File: src/rtl/wb_mem_slave.sv
// Wishbone slave responder in front of a one-cycle-latency single-port SRAM.
// It decodes addresses against a base, writes byte lanes, runs incrementing bursts, and terminates bad beats with err.
module wb_mem_slave #(
    parameter logic [31:0] ADDR_BASE  = 32'h8000_0000,
    parameter int          MEM_BYTES  = 1 << 18,
    parameter int          DATA_WIDTH = 32,
    parameter int          BL_WIDTH   = 10
) (
    input  logic                            clk,
    input  logic                            reset,
    input  logic [31:0]                     wbd_adr_i,
    input  logic [DATA_WIDTH-1:0]           wbd_dat_i,
    input  logic [DATA_WIDTH/8-1:0]         wbd_sel_i,
    input  logic [BL_WIDTH-1:0]             wbd_bl_i,
    input  logic                            wbd_bry_i,
    input  logic                            wbd_we_i,
    input  logic                            wbd_cyc_i,
    input  logic                            wbd_stb_i,
    output logic [DATA_WIDTH-1:0]           wbd_dat_o,
    output logic                            wbd_ack_o,
    output logic                            wbd_lack_o,
    output logic                            wbd_err_o,
    output logic                            mem_en_o,
    output logic [DATA_WIDTH/8-1:0]         mem_we_o,
    output logic [$clog2(MEM_BYTES)-3:0]    mem_addr_o,
    output logic [DATA_WIDTH-1:0]           mem_wdata_o,
    input  logic [DATA_WIDTH-1:0]           mem_rdata_i
);

    localparam int SW  = DATA_WIDTH / 8;
    localparam int LSB = $clog2(SW);
    localparam int AW  = $clog2(MEM_BYTES) - 2;

    typedef enum logic [1:0] {
        IDLE,
        REQ,
        ACK,
        ERR
    } state_t;

    state_t                  r_state;
    logic [AW-1:0]           r_waddr;
    logic [BL_WIDTH-1:0]     r_cnt;
    logic [BL_WIDTH-1:0]     r_len;
    logic                    r_we;
    logic                    r_ack;
    logic                    r_lack;
    logic                    r_err;
    logic [DATA_WIDTH-1:0]   r_dat;

    logic [31:0]             w_off;
    logic                    w_first_bad;
    logic                    w_next_bad;
    logic                    w_last;
    logic [BL_WIDTH-1:0]     w_bl_len;
    logic                    w_req_go;
    logic                    w_rd_ack;

    assign w_off       = wbd_adr_i - ADDR_BASE;
    assign w_first_bad = (w_off >= 32'(MEM_BYTES)) || (wbd_adr_i[LSB-1:0] != '0);
    // Incrementing past the top word leaves the SRAM window.
    assign w_next_bad  = &r_waddr;
    assign w_last      = (r_cnt == r_len - BL_WIDTH'(1));
    assign w_bl_len    = (wbd_bl_i == '0) ? BL_WIDTH'(1) : wbd_bl_i;

    // NOTE: the SRAM strobe is combinational in REQ, so it is masked by reset
    // to guarantee no partial write lands on the edge that reset is sampled.
    assign w_req_go    = (r_state == REQ) && wbd_cyc_i && wbd_bry_i && !reset;
    assign w_rd_ack    = r_ack && !r_we;

    assign mem_en_o    = w_req_go;
    assign mem_we_o    = (w_req_go && r_we) ? wbd_sel_i : '0;
    assign mem_addr_o  = w_req_go ? r_waddr : '0;
    assign mem_wdata_o = (w_req_go && r_we) ? wbd_dat_i : '0;

    // SRAM data is only valid during the ack cycle; r_dat holds it afterwards.
    assign wbd_dat_o   = w_rd_ack ? mem_rdata_i : r_dat;
    assign wbd_ack_o   = r_ack;
    assign wbd_lack_o  = r_lack;
    assign wbd_err_o   = r_err;

    // NOTE: all state here uses non-blocking assignments so every register
    // samples pre-edge values regardless of statement order.
    always_ff @(posedge clk) begin
        if (reset) begin
            r_state <= IDLE;
            r_waddr <= '0;
            r_cnt   <= '0;
            r_len   <= '0;
            r_we    <= 1'b0;
            r_ack   <= 1'b0;
            r_lack  <= 1'b0;
            r_err   <= 1'b0;
            r_dat   <= '0;
        end else begin
            r_ack  <= 1'b0;
            r_lack <= 1'b0;
            r_err  <= 1'b0;
            if (w_rd_ack) begin
                r_dat <= mem_rdata_i;
            end

            case (r_state)
                IDLE: begin
                    if (wbd_cyc_i && wbd_stb_i) begin
                        r_waddr <= w_off[AW+LSB-1:LSB];
                        r_we    <= wbd_we_i;
                        r_len   <= w_bl_len;
                        r_cnt   <= '0;
                        if (w_first_bad) begin
                            r_state <= ERR;
                            r_err   <= 1'b1;
                        end else begin
                            r_state <= REQ;
                        end
                    end
                end

                REQ: begin
                    if (!wbd_cyc_i) begin
                        r_state <= IDLE;
                    end else if (wbd_bry_i) begin
                        r_state <= ACK;
                        r_ack   <= 1'b1;
                        r_lack  <= w_last;
                    end
                end

                ACK: begin
                    if (w_last || !wbd_cyc_i) begin
                        r_state <= IDLE;
                    end else begin
                        r_cnt   <= r_cnt + BL_WIDTH'(1);
                        r_waddr <= r_waddr + AW'(1);
                        if (w_next_bad) begin
                            r_state <= ERR;
                            r_err   <= 1'b1;
                        end else begin
                            r_state <= REQ;
                        end
                    end
                end

                ERR: begin
                    r_state <= IDLE;
                end

                default: begin
                    r_state <= IDLE;
                end
            endcase
        end
    end

endmodule

File: config.mk
export PLATFORM = asap7
export DESIGN_NAME = wb_mem_slave
export DESIGN_NICKNAME = d
export VERILOG_FILES = /design/src/rtl/wb_mem_slave.sv
export SDC_FILE = /design/constraint.sdc
export NUM_CORES = 1
export LEC_CHECK = 0
export BUFFER_PORTS_ARGS = -buffer_cell BUFx4_ASAP7_75t_R
export CELL_PAD_IN_SITES_DETAIL_PLACEMENT = 0
export CELL_PAD_IN_SITES_GLOBAL_PLACEMENT = 1
export CORE_MARGIN = 1.2
export CORE_UTILIZATION = 41
export CORNER = TC
export CTS_CLUSTER_SIZE = 28
export DETAILED_ROUTE_END_ITERATION = 8
export GPL_ROUTABILITY_DRIVEN = 1
export PLACE_DENSITY = 0.89
export REMOVE_ABC_BUFFERS = 1
export SLEW_MARGIN = 20
export SYNTH_ARGS = -nofsm -noshare
export SYNTH_HDL_FRONTEND = slang
export SYNTH_SLANG_ARGS = --single-unit
File: constraint.sdc
# times in ps, capacitances in fF
create_clock -name clk -period 640 [get_ports clk]
set_clock_uncertainty 15 [all_clocks]
set_input_delay 96 -clock clk [delete_from_list [all_inputs] [get_ports clk]]
set_output_delay 96 -clock clk [all_outputs]
set_load 2 [all_outputs]
==> flow_metrics.env, run 1 <==
export IMPL_power_frac_seq_pct=43.8
export IMPL_yosysSeqAreaShare_pct=32.5
export IMPL_finalWeightedCongestion=0.583
export IMPL_arrival_ps=436
export IMPL_cts_num_sinks=74
export IMPL_cts_repair_resized=0
export IMPL_synth_compound_area_share_pct=23.9
export IMPL_htreeDepth=3
export IMPL_vias=5716
export IMPL_final_area_um2=89.3
export IMPL_cts_hold_buf=0
export IMPL_period_minus_slack_ps=547
export IMPL_synthAdderAreaFrac_pct=0.197
export IMPL_numCtsBuffers=9
export IMPL_drc_errors=0
export IMPL_diodes=0
export IMPL_grt_max_degree=64
export IMPL_ioPinCount=204
export IMPL_numPortBuffers=203
export IMPL_ys_types=35
export IMPL_layout_commonest_cell="BUFx4"
export IMPL_reg2reg_depth=7
export IMPL_drive_gt1_share_pct=51.3
export IMPL_criticalPathCategory="reg2out"
export IMPL_synth_comb_area_leader="simple AND/OR/NAND/NOR gates"
export IMPL_rsz0062_at_grt="no"
export IMPL_die_x_um=15.1
export IMPL_initial_core_util_pct=42.3
export IMPL_pwr_density_cell_nw_per_um2=4040
export IMPL_pwr_share_comb_pct=26.8
export IMPL_fin_ws_ps=92.7
export IMPL_tightest_slew_ps=228
export IMPL_cp_required_ps=529
export IMPL_avgRoutedWirePerCell_um=2.15
export IMPL_cp_start_kind="flop"
export IMPL_viasPerCell=6.90
export IMPL_ys_ff_latch=74
export IMPL_min_path_cells=3
export IMPL_endpoint_kind="primary output"
export IMPL_post_dp_cell_area_um2=87.3
export IMPL_synthCells=552
export IMPL_syn2layout_area_growth_pct=34.4
export IMPL_synthXorXnorAreaFrac_pct=2.41
export IMPL_clk_path_buf_depth=2
export IMPL_clock_fmax_mhz=1830
export IMPL_post_route_period_util_pct=85.5
export IMPL_power_switching_mw=0.103
export IMPL_grt_pass1_wl_um=2740
export IMPL_tns_ps=0
export IMPL_drtIter0Drc=101
export IMPL_leakage_nw=96.9
export IMPL_p_int_mw=0.258
export IMPL_grt_pass1_vias=5367
export IMPL_final_cell_mix="BUFx4 (212), AND2x2 (79), DFFHQNx1 (74)"
export IMPL_synthesis_area_um2=66.5
export IMPL_power_mw=0.361
export IMPL_fp_row_count=46
export IMPL_gr_total_overflow=0
export IMPL_hold_class="in2reg"
export IMPL_wl_um=1790
export IMPL_swShare_pct=28.4
export IMPL_path_clk_slew_ps=24
export IMPL_hold_violations=0
export IMPL_core_region_area_um2=157
export IMPL_pwr_share_clk_pct=29.4
export IMPL_finish_utilization_pct=56.9
export IMPL_dr_pass1_iters=4
export IMPL_clock_latency_ps=64
export IMPL_synthSimpleGateAreaFrac_pct=33.6
export IMPL_clockRootBuffer="BUFx4"
export IMPL_final_nets=848
export IMPL_path_max_fanout=36
export IMPL_hpwl_um=1380
export IMPL_maxSlewHeadroom_pct=28.6
export IMPL_cts_tree="done"
export IMPL_place_ws_ps=121
export IMPL_synth_area_per_cell_um2=0.120
export IMPL_chipHeight_um=15.1
export IMPL_yosys_warnings=1
export IMPL_grtUsageTotal_pct=9.30
export IMPL_final_max_slew_viol_count=0
export IMPL_ir_drop_mv=1.15
export IMPL_postCtsSetupBuffers=0
export IMPL_cap_violations=0
export IMPL_setup_violations=0
export IMPL_status="finished clean"
export IMPL_die_area_um2=229
export IMPL_ant_nets=0
## cell families (layout without fill, tap and decap cells)
kind of cell	count (synthesis)	in the layout
DFF	74	74
xor gates and xnor gates	10	10
and+or+nand+nor	246	246
AOI/OAI and AO/OA	137	137
adders and majority gates	1	1
buffers and inverters	84	269
## critical path, stage by stage (launching register included)
cell and delay [ps]:
DFFHQNx1 76, NAND2x1 21, OR4x1 40, BUFx3 43
NOR2x1 110, AND2x2 46, BUFx4 26
## power by group through the flow
| stage | sequential, mW | combinational [mW] | clock, mW |
|---|---|---|---|
| after CTS | 0.158 | 0.0965 | 0.107 |
| after global placement | 0.164 | 0.0949 | 0 |
| final | 0.158 | 0.0965 | 0.106 |
| after global routing | 0.159 | 0.101 | 0.112 |
| after floorplan | 0.162 | 0.0646 | 0 |
| after detailed placement | 0.164 | 0.0961 | 0 |
## path summary, 6_finish.rpt
kind | endpoint | start | slack, ps
setup reg to reg | r_waddr[10]$_SDFFE_PP0P_ | r_len[2]$_SDFFE_PP0P_ | 241
hold reg to reg | r_waddr[8]$_SDFFE_PP0P_ | r_waddr[8]$_SDFFE_PP0P_ | 56
setup / recovery | mem_wdata_o[30] | r_state[1]$_SDFFE_PP0P_ | 93
hold / removal | r_waddr[15]$_SDFFE_PP0P_ | wbd_adr_i[17] | 44
## metrics by stage
stage	hold WS, ps	std cells
after floorplan	48.7	515
after global placement	54.9	813
after detailed placement	55.1	813
after CTS	42.3	829
after global routing	40.9	829
final	43.9	829
## final cells by class
cell class	instances	area, um^2
Fill cell	828	67.6
Multi-Input combinational cell	394	40.0
Sequential cell	74	21.6
Timing Repair Buffer	206	21.0
Tap cell	92	2.68
Inverter	47	2.07
Clock buffer	14	1.91
Clock inverter	2	0.146
## synth_stat cells, drive strengths merged
cell	number	area [um^2]
OR2	9	0.787
INV	47	2.06
MAJ	1	0.131
NAND2	19	1.66
AOI22	2	0.292
OAI21	8	0.933
OAI22	2	0.292
AND4	15	1.59
AND5	6	0.700
BUF	37	2.84
NOR2	59	5.16
AO32	4	0.467
AND3	23	2.01
AO221	7	1.02
AOI211	3	0.525
AO21	50	4.39
OR3	20	1.75
OA31	9	1.97
AOI221	2	0.408
NAND3	1	0.160
DFFHQN	74	21.6
XNOR2	5	0.802
XOR2	5	0.802
OR4	11	1.14
AOI21	4	0.467
AO22	6	0.802
OA211	18	2.10
OR5	4	0.467
AND2	79	6.91
OA21	22	2.25
## state kept, by name (all words and copies together), names as in the netlist
name	cells
r_dat	32
r_waddr	16
r_cnt	10
r_len	10
r_state	2
r_we	1
wbd_ack_o	1
wbd_err_o	1
wbd_lack_o	1
## layer usage
metal / wire (um) / track usage, %
M2: 681 / 20.9
M4: 197 / 3.52
M6: 0 / 0
M3: 804 / 17.5
M5: 101 / 3.56
M7: 0 / 0
No activity file was read; power rests on OpenSTA's default activity.
==> run 2, diff against run 1 <==
--- a/config.mk
+++ b/config.mk
@@ -15,7 +15,7 @@
 export DETAILED_ROUTE_END_ITERATION = 8
 export GPL_ROUTABILITY_DRIVEN = 1
 export PLACE_DENSITY = 0.89
-export REMOVE_ABC_BUFFERS = 1
+export SKIP_CTS_REPAIR_TIMING = 1
 export SLEW_MARGIN = 20
 export SYNTH_ARGS = -nofsm -noshare
 export SYNTH_HDL_FRONTEND = slang
==> flow_metrics.env, run 2 (synthesized netlist as in run 1, its figures left out) <==
export IMPL_status="finished clean"
export IMPL_pwr_share_clk_pct=24.2
export IMPL_grtUsageTotal_pct=9.53
export IMPL_chipHeight_um=15.1
export IMPL_clock_fmax_mhz=2010
export IMPL_reg2reg_depth=7
export IMPL_slowest_stage="NOR2x1"
export IMPL_initial_core_util_pct=42.3
export IMPL_tns_ps=0
export IMPL_layout_commonest_cell="BUFx4"
export IMPL_hold_violations=0
export IMPL_grt_pass1_wl_um=2790
export IMPL_maxSlewHeadroom_pct=35.5
export IMPL_numCtsBuffers=9
export IMPL_swShare_pct=29.7
export IMPL_fin_ws_ps=142
export IMPL_post_dp_cell_area_um2=87.3
export IMPL_cp_required_ps=529
export IMPL_clk_path_buf_depth=2
export IMPL_core_region_area_um2=157
export IMPL_finalWeightedCongestion=0.651
export IMPL_endpoint_kind="primary output"
export IMPL_avgRoutedWirePerCell_um=2.19
export IMPL_cp_cell_sequence="NAND2x1 -> OR4x1 -> NOR2x1 -> AND2x2 -> BUFx4"
export IMPL_largestRegisters="r_dat: 32 flops, r_waddr: 16 flops"
export IMPL_path_max_fanout=36
export IMPL_drc_errors=0
export IMPL_largest_register="r_dat"
export IMPL_final_area_um2=88.7
export IMPL_drtIter0Drc=176
export IMPL_routedLengthm2_um=708
export IMPL_place_ws_ps=167
export IMPL_dr_pass1_iters=4
export IMPL_setup_violations=0
export IMPL_grt_max_degree=65
export IMPL_die_area_um2=229
export IMPL_clockRootBuffer="BUFx4"
export IMPL_fp_row_count=46
export IMPL_gr_total_overflow=0
export IMPL_critPathTopFamily="simple AND/OR/NAND/NOR gates"
export IMPL_path_clk_slew_ps=24
export IMPL_leakage_nw=95.9
export IMPL_cap_violations=0
export IMPL_grt_pass1_vias=5309
export IMPL_dr_wl_m4_um=190
export IMPL_largest_reg_flops=32
export IMPL_hold_class="in2reg"
export IMPL_final_cell_mix="BUFx4 (212), AND2x2 (79), DFFHQNx1 (74)"
export IMPL_clock_latency_ps=64
export IMPL_vias=5731
export IMPL_cp_start_kind="flop"
export IMPL_final_max_slew_viol_count=0
export IMPL_criticalPathCategory="reg2out"
export IMPL_cp_slowest_stage_delay_ps=98
export IMPL_die_x_um=15.1
export IMPL_period_minus_slack_ps=498
export IMPL_power_switching_mw=0.0999
export IMPL_pwr_share_comb_pct=28.8
export IMPL_arrival_ps=387
export IMPL_htreeDepth=3
export IMPL_cts_num_sinks=74
export IMPL_tightest_slew_ps=206
export IMPL_diodes=0
export IMPL_wl_um=1810
export IMPL_path_depth=5
export IMPL_post_route_period_util_pct=77.9
export IMPL_ir_drop_mv=1.16
export IMPL_rsz0062_at_grt="no"
export IMPL_viasPerCell=6.93
export IMPL_ant_nets=0
export IMPL_numPortBuffers=203
export IMPL_syn2layout_area_growth_pct=33.5
export IMPL_power_frac_seq_pct=47.0
export IMPL_hpwl_um=1420
export IMPL_drive_gt1_share_pct=51.2
export IMPL_cts_tree="done"
export IMPL_synth_nets=668
export IMPL_final_nets=848
export IMPL_wl_m3_um=803
export IMPL_p_int_mw=0.236
export IMPL_min_path_cells=3
export IMPL_cp_num_buf_inv=1
export IMPL_ioPinCount=204
export IMPL_pwr_density_cell_nw_per_um2=3790
==> run 2: cell types whose count changed in the layout (fill, tap and decap cells not counted), sizes merged <==
cell | before | now
BUF | 220 | 218
==> run 2: path summary, 6_finish.rpt <==
path                            slack (ps)               startpoint                        to
worst max-delay path                   142  r_state[1]$_SDFFE_PP0P_           mem_wdata_o[16]
worst min-delay path                    44            wbd_adr_i[17]  r_waddr[15]$_SDFFE_PP0P_
worst max register to register         242    r_len[2]$_SDFFE_PP0P_  r_waddr[10]$_SDFFE_PP0P_
worst min register to register          58  r_waddr[8]$_SDFFE_PP0P_   r_waddr[8]$_SDFFE_PP0P_
==> run 2: metrics by stage <==
stage	hold slack, ps	util, %	power, mW	cells
2_1_floorplan	49.6	-	0.232	552
3_3_place_gp	56.5	55.6	0.259	813
3_5_place_dp	56.2	55.6	0.260	813
4_1_cts	43.2	56.5	0.337	827
5_1_grt	40.4	56.5	0.347	827
6_report	44.5	56.5	0.336	827
==> run 2: cell type report <==
| type | count | area [um^2] |
|---|---|---|
| Clock buffer | 12 | 1.27 |
| Clock inverter | 2 | 0.146 |
| Fill cell | 833 | 68.2 |
| Inverter | 47 | 2.07 |
| Multi-Input combinational cell | 394 | 40.0 |
| Sequential cell | 74 | 21.6 |
| Tap cell | 92 | 2.68 |
| Timing Repair Buffer | 206 | 21.0 |
==> run 2: tightest hold or removal path: stages <==
cell and delay, ps:
BUFx4 22, AOI21x1 12, OAI22x1 9
==> run 2: power by group through the flow <==
| stage | registers (mW) | clock network, mW | logic (mW) |
|---|---|---|---|
| global placement | 0.164 | 0 | 0.0952 |
| finish | 0.158 | 0.0814 | 0.0967 |
| floorplan | 0.161 | 0 | 0.0708 |
| CTS | 0.158 | 0.0826 | 0.0967 |
| global route | 0.159 | 0.0872 | 0.101 |
| detailed placement | 0.164 | 0 | 0.0964 |
==> run 2: layer usage <==
layer / part of all wire [%] / track usage [%] / vias to the layer above
M1: - / - / 2263
M2: 39 / 21.7 / 2924
M3: 44 / 17.8 / 412
M4: 11 / 3.40 / 130
M5: 5.8 / 3.80 / 2
M6: 0 / 0 / 0
M7: 0 / 0 / -
